Note: the PDK is modified. The flow below ran on ASAP7 with modified .lib files, in which the cells' delays, pin capacitances and power were randomly rescaled. The results are therefore not those of the original ASAP7. The other PDK files (.lef, .gds, wire RC) are unchanged.

--- src/rtl/inst_queue_pkg.sv ---
// Shared types for the fetch-to-decode instruction queue: the predicted
// packet layout and the default queue geometry.
package inst_queue_pkg;

  localparam int IQ_DEPTH    = 16;
  localparam int IQ_PTR_BITS = $clog2(IQ_DEPTH) + 1;

  typedef struct packed {
    logic [31:0] pc;
    logic [31:0] inst;
    logic [63:0] order;
    logic [31:0] target_pc;
    logic [9:0]  gshare_index;
    logic [1:0]  gshare_state;
    logic        pred_taken;
  } br_pred_t;

endpackage

--- src/rtl/inst_queue.sv ---
// Circular FIFO of predicted fetch packets between the branch predictor and
// decode. Head entry is read combinationally; flush empties the queue.
module inst_queue
  import inst_queue_pkg::*;
#(
  parameter int DEPTH = IQ_DEPTH
) (
  input  logic                   clk,
  input  logic                   rst,
  input  logic                   flush,
  input  logic                   enq_valid,
  input  br_pred_t               enq_data,
  output logic                   enq_space,
  output logic                   deq_valid,
  output br_pred_t               deq_data,
  input  logic                   deq_ready,
  output logic [$clog2(DEPTH):0] count
);

  localparam int IDX_W = $clog2(DEPTH);
  localparam int PTR_W = IDX_W + 1;

  logic [PTR_W-1:0] wptr_q, wptr_d;
  logic [PTR_W-1:0] rptr_q, rptr_d;
  br_pred_t         mem_q [DEPTH];
  logic             empty_s, full_s, enq_fire_s, deq_fire_s;

  // The MSB of each pointer is a wrap bit, so equal indices mean full or empty.
  always_comb begin
    empty_s    = (wptr_q == rptr_q);
    full_s     = (wptr_q[IDX_W-1:0] == rptr_q[IDX_W-1:0]) &&
                 (wptr_q[IDX_W] != rptr_q[IDX_W]);
    enq_fire_s = enq_valid && !full_s;
    deq_fire_s = deq_ready && !empty_s;
    wptr_d     = wptr_q;
    rptr_d     = rptr_q;
    if (flush) begin
      wptr_d = '0;
      rptr_d = '0;
    end else begin
      if (enq_fire_s) wptr_d = wptr_q + PTR_W'(1);
      if (deq_fire_s) rptr_d = rptr_q + PTR_W'(1);
    end
  end

  always_ff @(posedge clk) begin
    if (rst) begin
      wptr_q <= '0;
      rptr_q <= '0;
    end else begin
      wptr_q <= wptr_d;
      rptr_q <= rptr_d;
    end
  end

  always_ff @(posedge clk) begin
    if (!rst && !flush && enq_fire_s) mem_q[wptr_q[IDX_W-1:0]] <= enq_data;
  end

  // Head is driven to zero when empty so decode never sees stale storage.
  always_comb begin
    deq_data = '0;
    if (!empty_s) deq_data = mem_q[rptr_q[IDX_W-1:0]];
  end

  assign enq_space = !full_s;
  assign deq_valid = !empty_s;
  assign count     = wptr_q - rptr_q;

endmodule

--- config.mk ---
export PLATFORM = asap7
export DESIGN_NAME = inst_queue
export DESIGN_NICKNAME = d
export VERILOG_FILES = /design/src/rtl/inst_queue_pkg.sv /design/src/rtl/inst_queue.sv
export SDC_FILE = /design/constraint.sdc
export NUM_CORES = 2
export LEC_CHECK = 0
export BC_NLDM_LIB_FILES = /design/modified/asap7sc7p5t_AO_RVT_FF_nldm_211120.lib /design/modified/asap7sc7p5t_INVBUF_RVT_FF_nldm_220122.lib /design/modified/asap7sc7p5t_OA_RVT_FF_nldm_211120.lib /design/modified/asap7sc7p5t_SIMPLE_RVT_FF_nldm_211120.lib /design/modified/asap7sc7p5t_SEQ_RVT_FF_nldm_220123.lib
export BUFFER_PORTS_ARGS = -buffer_cell BUFx2_ASAP7_75t_R
export CELL_PAD_IN_SITES_DETAIL_PLACEMENT = 2
export CELL_PAD_IN_SITES_GLOBAL_PLACEMENT = 2
export CORE_ASPECT_RATIO = 0.5
export CORE_UTILIZATION = 38
export CORNER = BC
export CTS_BUF_LIST = BUFx8_ASAP7_75t_R
export CTS_CLUSTER_SIZE = 24
export DETAILED_ROUTE_END_ITERATION = 8
export PLACE_DENSITY = 0.87
export RECOVER_POWER = 25
export SYNTH_ARGS = -nofsm -noshare
export SYNTH_HDL_FRONTEND = slang
export SYNTH_SLANG_ARGS = --single-unit
--- constraint.sdc ---
# times in ps, capacitances in fF
create_clock -name clk -period 230 [get_ports clk]
set_clock_uncertainty 15 [all_clocks]
set_input_delay 11.5 -clock clk [delete_from_list [all_inputs] [get_ports clk]]
set_output_delay 11.5 -clock clk [all_outputs]
set_load 2 [all_outputs]
--- asap7_excerpts/config.mk ---
# Some lines of asap7/config.mk
# The design's config.mk overrides what is set with ?=.
export DONT_USE_CELLS          = *x1p*_ASAP7* *xp*_ASAP7*
export DONT_USE_CELLS          += SDF* ICG*
export IO_PLACER_H             ?= M4
export IO_PLACER_V             ?= M5
export PLACE_DENSITY ?= 0.60
export MIN_ROUTING_LAYER       ?= M2
export MIN_CLK_ROUTING_LAYER   ?= M4
export MAX_ROUTING_LAYER       ?= M7
--- asap7_excerpts/tech.lef ---
# Some lines of asap7/lef/asap7_tech_1x_201209.lef
LAYER M2
  TYPE ROUTING ;
  DIRECTION HORIZONTAL ;
  WIDTH 0.018 ;
  PITCH 0.045 0.036 ;
END M2
LAYER M3
  TYPE ROUTING ;
  DIRECTION VERTICAL ;
  PITCH 0.036 ;
  WIDTH 0.018 ;
END M3
LAYER M4
  TYPE ROUTING ;
  DIRECTION HORIZONTAL ;
  PITCH 0.048 ;
  WIDTH 0.024 ;
END M4
LAYER M5
  TYPE ROUTING ;
  DIRECTION VERTICAL ;
  PITCH 0.048 ;
  WIDTH 0.024 ;
END M5
LAYER M6
  TYPE ROUTING ;
  DIRECTION HORIZONTAL ;
  PITCH 0.064 ;
  WIDTH 0.032 ;
END M6
LAYER M7
  TYPE ROUTING ;
  DIRECTION VERTICAL ;
  PITCH 0.064 ;
  WIDTH 0.032 ;
  TYPE ROUTING ;
  DIRECTION VERTICAL ;
END M7
# Some lines of asap7/lef/asap7sc7p5t_28_R_1x_220121a.lef
SITE asap7sc7p5t
  CLASS CORE ;
  SIZE 0.054 BY 0.270 ;
END asap7sc7p5t
--- asap7_excerpts/setRC.tcl ---
# Some lines of asap7/setRC.tcl
# kohm/um and fF/um, for estimates until the routed wires are extracted.
set_layer_rc -layer M2 -resistance 4.62311E-02 -capacitance 1.84542E-01
set_layer_rc -layer M3 -resistance 3.63251E-02 -capacitance 1.53955E-01
set_layer_rc -layer M4 -resistance 2.03083E-02 -capacitance 1.89434E-01
set_layer_rc -layer M5 -resistance 1.93005E-02 -capacitance 1.71593E-01
set_layer_rc -layer M6 -resistance 1.18619E-02 -capacitance 1.76146E-01
set_layer_rc -layer M7 -resistance 1.25311E-02 -capacitance 1.47030E-01
set_wire_rc -signal -resistance 3.23151E-02 -capacitance 1.73323E-01
set_wire_rc -clock -resistance 5.13971E-02 -capacitance 1.44549E-01
--- asap7_excerpts/modified/cells.lib ---
/* modified .lib: these are not the original PDK's values */
/* An excerpt, not the whole library; the values are the modified ones that the flow read. Cells:
   for some kinds of gate, the type with the most total area after synthesis. It also covers part of
   the worst setup path after layout. Delay tables are given for some arcs of that path, cut to the
   rows and columns near its slews and loads. Of an arc's conditions, only those that set its delay
   on the path are kept. Further tables are examples, with their first few index points only. Units
   and nominal conditions, the same in each file, are given once. Everything else is left out. */
/* /design/modified/asap7sc7p5t_AO_RVT_FF_nldm_211120.lib (modified) */
library (asap7sc7p5t_AO_RVT_FF_nldm_211120) {
  delay_model : table_lookup;
  capacitive_load_unit (1,ff);
  leakage_power_unit : "1pW";
  time_unit : "1ps";
  voltage_unit : "1V";
  nom_voltage : 0.77;
  lu_table_template (delay_template_7x7_x1) {
    variable_1 : input_net_transition;
    variable_2 : total_output_net_capacitance;
  }
  power_lut_template (power_template_7x7_x1) {
    variable_1 : input_transition_time;
    variable_2 : total_output_net_capacitance;
  }
  cell (AO21x1_ASAP7_75t_R) {
    area : 0.08748;
    leakage_power () {
      value : 54.9501;
    }
    pin (Y) {
      direction : output;
      function : "(A1 * A2) + (B)";
      max_capacitance : 46.08;
      timing () {
        related_pin : "A1";
        timing_sense : positive_unate;
        timing_type : combinational;
        cell_rise (delay_template_7x7_x1) {
          index_1 ("5, 10");
          index_2 ("0.72, 1.44, 2.88");
          values ( \
            "10.5827, 12.535, 16.0319", \
            "11.3363, 13.2917, 16.7839" \
          );
        }
      }
      internal_power () {
        related_pin : "B";
        when : "(!A1 * !A2)";
        rise_power (power_template_7x7_x1) {
          index_1 ("5, 10, 20");
          index_2 ("0.72, 1.44, 2.88");
          values ( \
            "0.129546, 0.13564, 0.140925", \
            "0.123325, 0.12834, 0.133811", \
            "0.119683, 0.124229, 0.130006" \
          );
        }
      }
    }
    pin (A1) {
      direction : input;
      capacitance : 0.651008;
    }
    pin (A2) {
      direction : input;
      capacitance : 0.665882;
    }
    pin (B) {
      direction : input;
      capacitance : 0.666186;
    }
  }
}
/* /design/modified/asap7sc7p5t_INVBUF_RVT_FF_nldm_220122.lib (modified) */
library (asap7sc7p5t_INVBUF_RVT_FF_nldm_211120) {
  lu_table_template (delay_template_7x7_x1) {
    variable_1 : input_net_transition;
    variable_2 : total_output_net_capacitance;
  }
  cell (BUFx12f_ASAP7_75t_R) {
    area : 0.26244;
    pin (Y) {
      direction : output;
      function : "A";
      max_capacitance : 368.64;
      timing () {
        related_pin : "A";
        timing_sense : positive_unate;
        timing_type : combinational;
        cell_fall (delay_template_7x7_x1) {
          index_1 ("5, 10, 20, 40");
          index_2 ("11.52, 23.04, 46.08");
          values ( \
            "13.019, 15.7296, 20.5789", \
            "14.5108, 17.2419, 22.0595", \
            "17.3226, 20.0699, 24.9006", \
            "21.461, 24.2992, 29.2141" \
          );
        }
      }
    }
    pin (A) {
      direction : input;
      capacitance : 2.41963;
    }
  }
  cell (BUFx2_ASAP7_75t_R) {
    area : 0.0729;
    leakage_power () {
      value : 61.7548;
    }
    pin (Y) {
      direction : output;
      function : "A";
      max_capacitance : 92.16;
      timing () {
        related_pin : "A";
        timing_sense : positive_unate;
        timing_type : combinational;
        cell_rise (delay_template_7x7_x1) {
          index_1 ("10, 20, 40");
          index_2 ("1.44, 2.88");
          values ( \
            "13.3688, 15.5142", \
            "15.9102, 18.0422", \
            "19.3605, 21.5611" \
          );
        }
      }
    }
    pin (A) {
      direction : input;
      capacitance : 0.536649;
    }
  }
  cell (INVx1_ASAP7_75t_R) {
    area : 0.04374;
    leakage_power () {
      value : 16.9604;
    }
    pin (Y) {
      direction : output;
      function : "!A";
      max_capacitance : 46.08;
      timing () {
        related_pin : "A";
        timing_sense : negative_unate;
        timing_type : combinational;
        cell_rise (delay_template_7x7_x1) {
          index_1 ("5, 10");
          index_2 ("0.72, 1.44");
          values ( \
            "4.42733, 6.11076", \
            "5.68724, 7.54427" \
          );
        }
      }
    }
    pin (A) {
      direction : input;
      capacitance : 0.772599;
    }
  }
}
/* /design/modified/asap7sc7p5t_OA_RVT_FF_nldm_211120.lib (modified) */
library (asap7sc7p5t_OA_RVT_FF_nldm_211120) {
  lu_table_template (delay_template_7x7_x1) {
    variable_1 : input_net_transition;
    variable_2 : total_output_net_capacitance;
  }
  power_lut_template (power_template_7x7_x1) {
    variable_1 : input_transition_time;
    variable_2 : total_output_net_capacitance;
  }
  cell (OA211x2_ASAP7_75t_R) {
    area : 0.11664;
    leakage_power () {
      value : 40.6519;
    }
    pin (Y) {
      direction : output;
      function : "(A1 * B * C) + (A2 * B * C)";
      max_capacitance : 92.16;
      timing () {
        related_pin : "C";
        timing_sense : positive_unate;
        timing_type : combinational;
        when : "(A1 * !A2 * B)";
        cell_rise (delay_template_7x7_x1) {
          index_1 ("20, 40, 80");
          index_2 ("1.44, 2.88");
          values ( \
            "19.868, 22.4187", \
            "21.7447, 24.3484", \
            "24.3162, 26.9694" \
          );
        }
      }
      internal_power () {
        related_pin : "C";
        when : "(!A1 * A2 * B)";
        rise_power (power_template_7x7_x1) {
          index_1 ("5, 10");
          index_2 ("1.44, 2.88");
          values ( \
            "0.328945, 0.337544", \
            "0.325894, 0.334202" \
          );
        }
      }
    }
    pin (A1) {
      direction : input;
      capacitance : 0.622341;
    }
    pin (A2) {
      direction : input;
      capacitance : 0.655982;
    }
    pin (B) {
      direction : input;
      capacitance : 0.50257;
    }
    pin (C) {
      direction : input;
      capacitance : 0.51435;
    }
  }
  cell (OA33x2_ASAP7_75t_R) {
    area : 0.1458;
    pin (Y) {
      direction : output;
      function : "(A1 * B1) + (A1 * B2) + (A1 * B3) + (A2 * B1) + (A2 * B2) + (A2 * B3) + (A3 * B1) + (A3 * B2) + (A3 * B3)";
      max_capacitance : 92.16;
      timing () {
        related_pin : "B1";
        timing_sense : positive_unate;
        timing_type : combinational;
        when : "(A1 * !A2 * !A3 * !B2 * !B3)";
        cell_rise (delay_template_7x7_x1) {
          index_1 ("10, 20");
          index_2 ("1.44, 2.88, 5.76");
          values ( \
            "18.5674, 20.9686, 25.018", \
            "21.3002, 23.6967, 27.7367" \
          );
        }
      }
    }
    pin (A1) {
      direction : input;
      capacitance : 0.665311;
    }
    pin (A2) {
      direction : input;
      capacitance : 0.631818;
    }
    pin (A3) {
      direction : input;
      capacitance : 0.705573;
    }
    pin (B1) {
      direction : input;
      capacitance : 0.704763;
    }
    pin (B2) {
      direction : input;
      capacitance : 0.682424;
    }
    pin (B3) {
      direction : input;
      capacitance : 0.746217;
    }
  }
}
/* /design/modified/asap7sc7p5t_SIMPLE_RVT_FF_nldm_211120.lib (modified) */
library (asap7sc7p5t_SIMPLE_RVT_FF_nldm_250407) {
  lu_table_template (delay_template_7x7) {
    variable_1 : input_net_transition;
    variable_2 : total_output_net_capacitance;
  }
  cell (AND3x1_ASAP7_75t_R) {
    area : 0.08748;
    cell_leakage_power : 23.8585;
    leakage_power () {
      value : 23.8585;
    }
    pin (Y) {
      direction : output;
      function : "(A * B * C)";
      max_capacitance : 46.08;
      timing () {
        related_pin : "B";
        timing_sense : positive_unate;
        timing_type : combinational;
        cell_rise (delay_template_7x7) {
          index_1 ("5, 10");
          index_2 ("0.72, 1.44, 2.88, 5.76");
          values ( \
            "12.9148, 14.9203, 18.3459, 24.5052", \
            "13.6433, 15.643, 19.0721, 25.2337" \
          );
        }
      }
    }
    pin (A) {
      direction : input;
      capacitance : 0.757854;
    }
    pin (B) {
      direction : input;
      capacitance : 0.710439;
    }
    pin (C) {
      direction : input;
      capacitance : 0.748684;
    }
  }
  cell (FAx1_ASAP7_75t_R) {
    area : 0.20412;
    cell_leakage_power : 88.7123;
    leakage_power () {
      value : 88.7123;
    }
    pin (CON) {
      direction : output;
      function : "(!A * !B) + (!A * !CI) + (!B * !CI)";
      max_capacitance : 46.08;
      timing () {
        related_pin : "A";
        timing_sense : negative_unate;
        timing_type : combinational;
        cell_rise (delay_template_7x7) {
          index_1 ("5, 10, 20");
          index_2 ("0.72, 1.44");
          values ( \
            "16.4339, 20.8564", \
            "18.0185, 22.4558", \
            "20.917, 25.3541" \
          );
        }
      }
    }
    pin (SN) {
      direction : output;
      function : "(A * B * !CI) + (A * !B * CI) + (!A * B * CI) + (!A * !B * !CI)";
      max_capacitance : 46.08;
    }
    pin (A) {
      direction : input;
      capacitance : 2.6767;
    }
    pin (B) {
      direction : input;
      capacitance : 2.93699;
    }
    pin (CI) {
      direction : input;
      capacitance : 2.16319;
    }
  }
  cell (NAND2x1_ASAP7_75t_R) {
    area : 0.08748;
    cell_leakage_power : 50.3857;
    leakage_power () {
      value : 50.3857;
    }
    pin (Y) {
      direction : output;
      function : "(!A) + (!B)";
      max_capacitance : 46.08;
      timing () {
        related_pin : "B";
        timing_sense : negative_unate;
        timing_type : combinational;
        cell_rise (delay_template_7x7) {
          index_1 ("80, 160");
          index_2 ("0.72, 1.44");
          values ( \
            "21.717, 27.4523", \
            "30.7647, 38.1437" \
          );
        }
      }
    }
    pin (A) {
      direction : input;
      capacitance : 1.43504;
    }
    pin (B) {
      direction : input;
      capacitance : 1.43713;
    }
  }
  cell (NOR2x1_ASAP7_75t_R) {
    area : 0.08748;
    cell_leakage_power : 20.1841;
    leakage_power () {
      value : 20.1841;
    }
    pin (Y) {
      direction : output;
      function : "(!A * !B)";
      max_capacitance : 46.08;
      timing () {
        related_pin : "A";
        timing_sense : negative_unate;
        timing_type : combinational;
        cell_rise (delay_template_7x7) {
          index_1 ("5, 10");
          index_2 ("0.72, 1.44");
          values ( \
            "9.54156, 12.1981", \
            "11.2554, 13.9967" \
          );
        }
      }
    }
    pin (A) {
      direction : input;
      capacitance : 1.1766;
    }
    pin (B) {
      direction : input;
      capacitance : 1.19253;
    }
  }
  cell (OR3x1_ASAP7_75t_R) {
    area : 0.08748;
    cell_leakage_power : 46.5963;
    leakage_power () {
      value : 46.5963;
    }
    pin (Y) {
      direction : output;
      function : "(A) + (B) + (C)";
      max_capacitance : 46.08;
      timing () {
        related_pin : "A";
        timing_sense : positive_unate;
        timing_type : combinational;
        cell_rise (delay_template_7x7) {
          index_1 ("5, 10");
          index_2 ("0.72, 1.44, 2.88");
          values ( \
            "8.58756, 10.3768, 13.7306", \
            "9.79729, 11.5888, 14.949" \
          );
        }
      }
    }
    pin (A) {
      direction : input;
      capacitance : 0.588326;
    }
    pin (B) {
      direction : input;
      capacitance : 0.551868;
    }
    pin (C) {
      direction : input;
      capacitance : 0.581641;
    }
  }
  cell (XNOR2x2_ASAP7_75t_R) {
    area : 0.16038;
    cell_leakage_power : 78.7262;
    leakage_power () {
      value : 78.7262;
    }
    pin (Y) {
      direction : output;
      function : "(A * B) + (!A * !B)";
      max_capacitance : 92.16;
      timing () {
        related_pin : "A";
        timing_sense : non_unate;
        timing_type : combinational;
        cell_rise (delay_template_7x7) {
          index_1 ("5, 10, 20");
          index_2 ("1.44, 2.88, 5.76");
          values ( \
            "16.7956, 18.6322, 21.9295", \
            "17.7315, 19.5724, 22.8665", \
            "19.3694, 21.2081, 24.5106" \
          );
        }
      }
    }
    pin (A) {
      direction : input;
      capacitance : 1.09306;
    }
    pin (B) {
      direction : input;
      capacitance : 1.02448;
    }
  }
}
/* /design/modified/asap7sc7p5t_SEQ_RVT_FF_nldm_220123.lib (modified) */
library (asap7sc7p5t_SEQ_RVT_FF_nldm_220123) {
  lu_table_template (delay_template_7x7) {
    variable_1 : input_net_transition;
    variable_2 : total_output_net_capacitance;
  }
  power_lut_template (passive_power_template_7x1) {
    variable_1 : input_transition_time;
  }
  cell (DFFHQNx1_ASAP7_75t_R) {
    area : 0.2916;
    leakage_power () {
      value : 84.3909;
    }
    pin (QN) {
      direction : output;
      function : "IQN";
      max_capacitance : 46.08;
    }
    pin (CLK) {
      direction : input;
      capacitance : 0.600311;
      internal_power () {
        when : "(!D * !QN)";
        fall_power (passive_power_template_7x1) {
          index_1 ("5, 10");
          values ( \
            "1.04381, 1.03539" \
          );
        }
      }
    }
    pin (D) {
      direction : input;
      capacitance : 0.714552;
    }
    ff (IQN,IQNN) {
      clocked_on : "CLK";
      next_state : "!D";
    }
  }
  cell (DFFHQNx3_ASAP7_75t_R) {
    area : 0.32076;
    pin (QN) {
      direction : output;
      function : "IQN";
      max_capacitance : 92.16;
      timing () {
        related_pin : "CLK";
        timing_sense : non_unate;
        timing_type : rising_edge;
        cell_fall (delay_template_7x7) {
          index_1 ("10, 20, 40");
          index_2 ("1.44, 2.88, 5.76");
          values ( \
            "56.9806, 60.8898, 67.2941", \
            "60.276, 64.187, 70.5928", \
            "65.0092, 68.9185, 75.317" \
          );
        }
      }
    }
    pin (CLK) {
      direction : input;
      capacitance : 0.6005;
    }
    pin (D) {
      direction : input;
      capacitance : 0.714887;
    }
    ff (IQN,IQNN) {
      clocked_on : "CLK";
      next_state : "!D";
    }
  }
}
# results with the modified .lib
## The excerpt's cells in the synthesized netlist

Cells by type:

| library cell | count | area (um^2) |
|---|---|---|
| DFFHQNx1 | 2782 | 811.231 |
| OA211x2 | 1388 | 161.896 |
| AO21x1 | 1542 | 134.894 |
| NAND2x1 | 1395 | 122.035 |
| INVx1 | 2781 | 121.641 |
| BUFx2 | 1068 | 77.857 |
| AND3x1 | 875 | 76.545 |
| OR3x1 | 869 | 76.020 |
| OA33x2 | 346 | 50.447 |
| BUFx12f | 27 | 7.086 |
| XNOR2x2 | 6 | 0.962 |
| NOR2x1 | 8 | 0.700 |
| FAx1 | 2 | 0.408 |
| other types (24) | 3126 | 318.573 |
| all cells | 16215 | 1960.296 |

## Cell delays on the worst setup path of the routed design

Extracted parasitics: loads include the wires, and delays are computed at the effective capacitance, not at the whole load.

| start of the path | value |
|---|---|
| path kind | reg2out |
| launch clock arrival | 100.5 ps |

Arc by arc:

| library cell | arc | edge in and out | input wire delay (ps) | input slew (ps) | fanout | load (fF) | cell delay (ps) |
|---|---|---|---|---|---|---|---|
| DFFHQNx3 | CLK -> QN | rise -> fall | 0.0 | 11.9 | 2 | 3.81 | 63.5 |
| BUFx12f | A -> Y | fall -> fall | 0.3 | 28.4 | 8 | 25.51 | 19.1 |
| BUFx4f | A -> Y | fall -> fall | 3.1 | 17.8 | 1 | 3.04 | 15.6 |
| BUFx12f | A -> Y | fall -> fall | 0.6 | 7.4 | 12 | 18.97 | 12.9 |
| BUFx12f | A -> Y | fall -> fall | 5.0 | 20.6 | 33 | 44.54 | 17.1 |
| NAND2x1 | B -> Y | fall -> rise | 30.0 | 95.5 | 1 | 0.84 | 24.4 |
| OA211x2 | C -> Y | rise -> rise | 0.1 | 26.8 | 1 | 2.04 | 21.4 |
| OA33x2 | B1 -> Y | rise -> rise | 0.5 | 12.5 | 1 | 1.43 | 19.2 |
| AND3x1 | B -> Y | rise -> rise | 0.2 | 8.7 | 1 | 2.10 | 16.8 |
| BUFx2 | A -> Y | rise -> rise | 0.7 | 14.1 | 1 | 2.65 | 16.0 |

| at the end point | value |
|---|---|
| data arrival time | 367.6 ps |
| required time | 203.5 ps |
| path slack | -164.1 ps |

# results with the modified .lib
==> reports/metrics.cfg <==
[logic_synthesis]
avgSynthCellArea_um2 = 0.121
synth_flop_cell = DFFHQNx1
ys_seq_area_share_pct = 41.4
ys_warn_count = 1
ys_types = 37
synthArstFlopShare_pct = 0
synth_fp_nets = 16400
syn_inst = 16200
synth_top_area_cell = DFFHQNx1
synth_top_area_share_pct = 41.4
netlist_area_um2 = 1960
synthTopCellsByArea = DFFHQNx1, OA211x2, OA21x2
ys_ff_latch = 2782

[critical_path]
crit_top_cell = BUFx12f
ff2ff_path_depth = 10
ff2ff_setup_slack_ps = -68
r2r_end = mem_q[5][85]
path_cells = BUFx12f, BUFx4f, BUFx12f, BUFx12f, NAND2x1, OA211x2, OA33x2, AND3x1, BUFx2
worst_ep_arrival_time_ps = 368
r2r-start = wptr_q[0]
criticalPathCategory = reg2out
crit_path_max_incr_delay_ps = 64
crit_fanout = 33
start_kind = register
slowest_stage = DFFHQNx3
cp-end-kind = output pin
required_ps = 204

[clock_network]
cts-buffers-inserted = 350
clockRootBuffer = BUFx8
cts.clk_slew.worst_paths_ps = 12
clockBufferDepth = 4
cts_tree = done
cts_sinks = 2782
clkLatencyLatePin_ps = 104
htree_levels = 5

[placement]
place.port_buffers = 357
dp_slack_ps = -44.3
post-dp-hpwl_mm = 46.0
dpl_cell_area_um2 = 2040
gp_congestion = 0.588

[die]
die_w_um = 104
start_util_pct = 38.2
die_h_um = 52.8
placementRows = 187
io-pin-count = 358
dieArea_um2 = 5470
core-area_um2 = 5130

[hold_path]
hold_class = in2reg
whs_path_depth = 10
hold_end = mem_q[1][79]
hold_start = enq_data[79]

[global_route]
grt_util_all_layers_pct = 17.3
grt_pass1_wl_mm = 115
grt_pass1_vias = 168000
grt_max_degree = 53
gr-total-overflow = 0

[detailed_routing]
first_pass_iters = 6
drt-initial-drc-count = 5307
ant_nets = 0
dr_total_vias = 188000
routedWlPerCell_um = 4.74
drc_errors = 0
drt-total-wl_mm = 92.0
viasPerCell = 9.66

[timing]
worstMarginPinSlew_ps = 126
setup_tns_ps = -127422
setup_violations = 2946
post-route-worst-setup-slack_ps = -164
relSlewSlack_pct = 60.5
rsz0062_at_grt = yes
fin_crit_sh_pct = 171
finalHoldViolCount = 0
fin_crit_ps = 394
fmax_mhz = 2540
drv_slew = 0
holdWs_ps = 18.6

[cells_and_area]
layout_common_cells = INVx1, DFFHQNx1, BUFx2, AO21x1, OA211x2
drive_above_1_share_pct = 39.2
diodes = 0
nets = 18600
n_fill_cell = 30200
final_area_um2 = 2280
mostFrequentLayoutCell = INVx1
syn_to_final_growth_pct = 16.2

[power_and_ir_drop]
peakVddDrop_mv = 8.25
p_per_area_nw_per_um2 = 21900
p_leak_nw = 1020

[outcome]
outcome = finished, violations left
violations = negative setup slack

[job]
maxCapViolCount = 0

critical path, delay by kind of cell, from the launching register on:
kind,cells,cell delay (ps)
and+or+nand+nor,2,41
AOI/OAI and AO/OA,2,41
DFF,1,64
buffers and inverters,5,81
registers in the layout, indices dropped and copies added (netlist names), named ones only:
register / flops
rptr_q: 5
mem_q: 2768
wptr_q: 5
per-layer routing:
layer	track usage (%)	wire (um)	vias up	share of wire [%]
M1	-	-	59400	-
M2	36.3	26200	104000	28
M3	37.8	45800	20200	50
M4	4.52	14000	4114	15
M5	4.96	5920	34	6.4
M6	0.00447	24	10	0.026
M7	0.0383	45	-	0.049
layout make-up:
| cell class | instances | area (um2) | area share, % |
|---|---|---|---|
| Sequential cell | 2782 | 811 | 35.6 |
| Multi-Input combinational cell | 8916 | 890 | 39.1 |
| Inverter | 2784 | 122 | 5.36 |
| Timing Repair Buffer | 3559 | 356 | 15.6 |
| Clock buffer | 357 | 62.5 | 2.74 |
| Tap cell | 752 | 21.9 | 0.963 |
| Clock inverter | 259 | 13.6 | 0.596 |
stage by stage:
step           total power (W)  util [%]  std cells
6_report                0.0499      44.4      19400
4_1_cts                 0.0485      43.9      19300
2_1_floorplan           0.0332         -      16200
3_5_place_dp            0.0340      39.9      17100
5_1_grt                 0.0502      44.4      19400
3_3_place_gp            0.0339      39.9      17100
worst max-delay path by stage:
stage / from / to / slack [ps] / cells past startpoint
6_report: register / deq_data[49] / -164 / 9
5_1_grt: register / deq_data[95] / -167 / 8
4_1_cts: register / deq_data[168] / -159 / 9
3_5_place_dp: register / deq_data[1] / -44 / 8
3_3_place_gp: register / deq_data[1] / -43 / 8
2_1_floorplan: rptr_q[2] / mem_q[11][10] / -2 / 8
power by group:
group	internal, W	total (W)	switching, W
Combinational	0.00311	0.00568	0.00256
Clock	0.00686	0.0154	0.00859
Sequential	0.0280	0.0288	0.000804
Total	0.0379	0.0499	0.0120
synthesized netlist by cell type (all sizes together) (8+ instances only):
library cell,n
OA211,1388
AND4,348
NOR2,8
OR3,869
OR5,8
DFFHQN,2782
NAND2,1395
OA21,1386
OA33,346
AO21,1562
AOI21,346
INV,2784
OR4,348
BUF,1733
AND3,875
cell families (layout without fill, tap and decap cells):
group                    Yosys count  in the layout  share of synthesized area [%]
AO/OA/AOI/OAI                   5033           5033                           27.1
buffers and inverters           4517           6959                           13.5
AND/OR/NAND/NOR                 3871           3871                           17.8
flip-flops                      2782           2782                           41.4
XOR/XNOR                           8              8                         0.0662
adder cells (fa/ha/maj)            4              4                         0.0342
what timing repair did:
action                                  4_1_cts  5_1_grt
setup buffers                                13       51
pin swaps                                     7       41
gates resized for setup                     218      357
cloned                                       17       48
hold buffers                               1603        0
endpoints found under the hold margin      2782        0
endpoints found under the setup margin     2942     2949
Power figures use the tool's default switching activity.
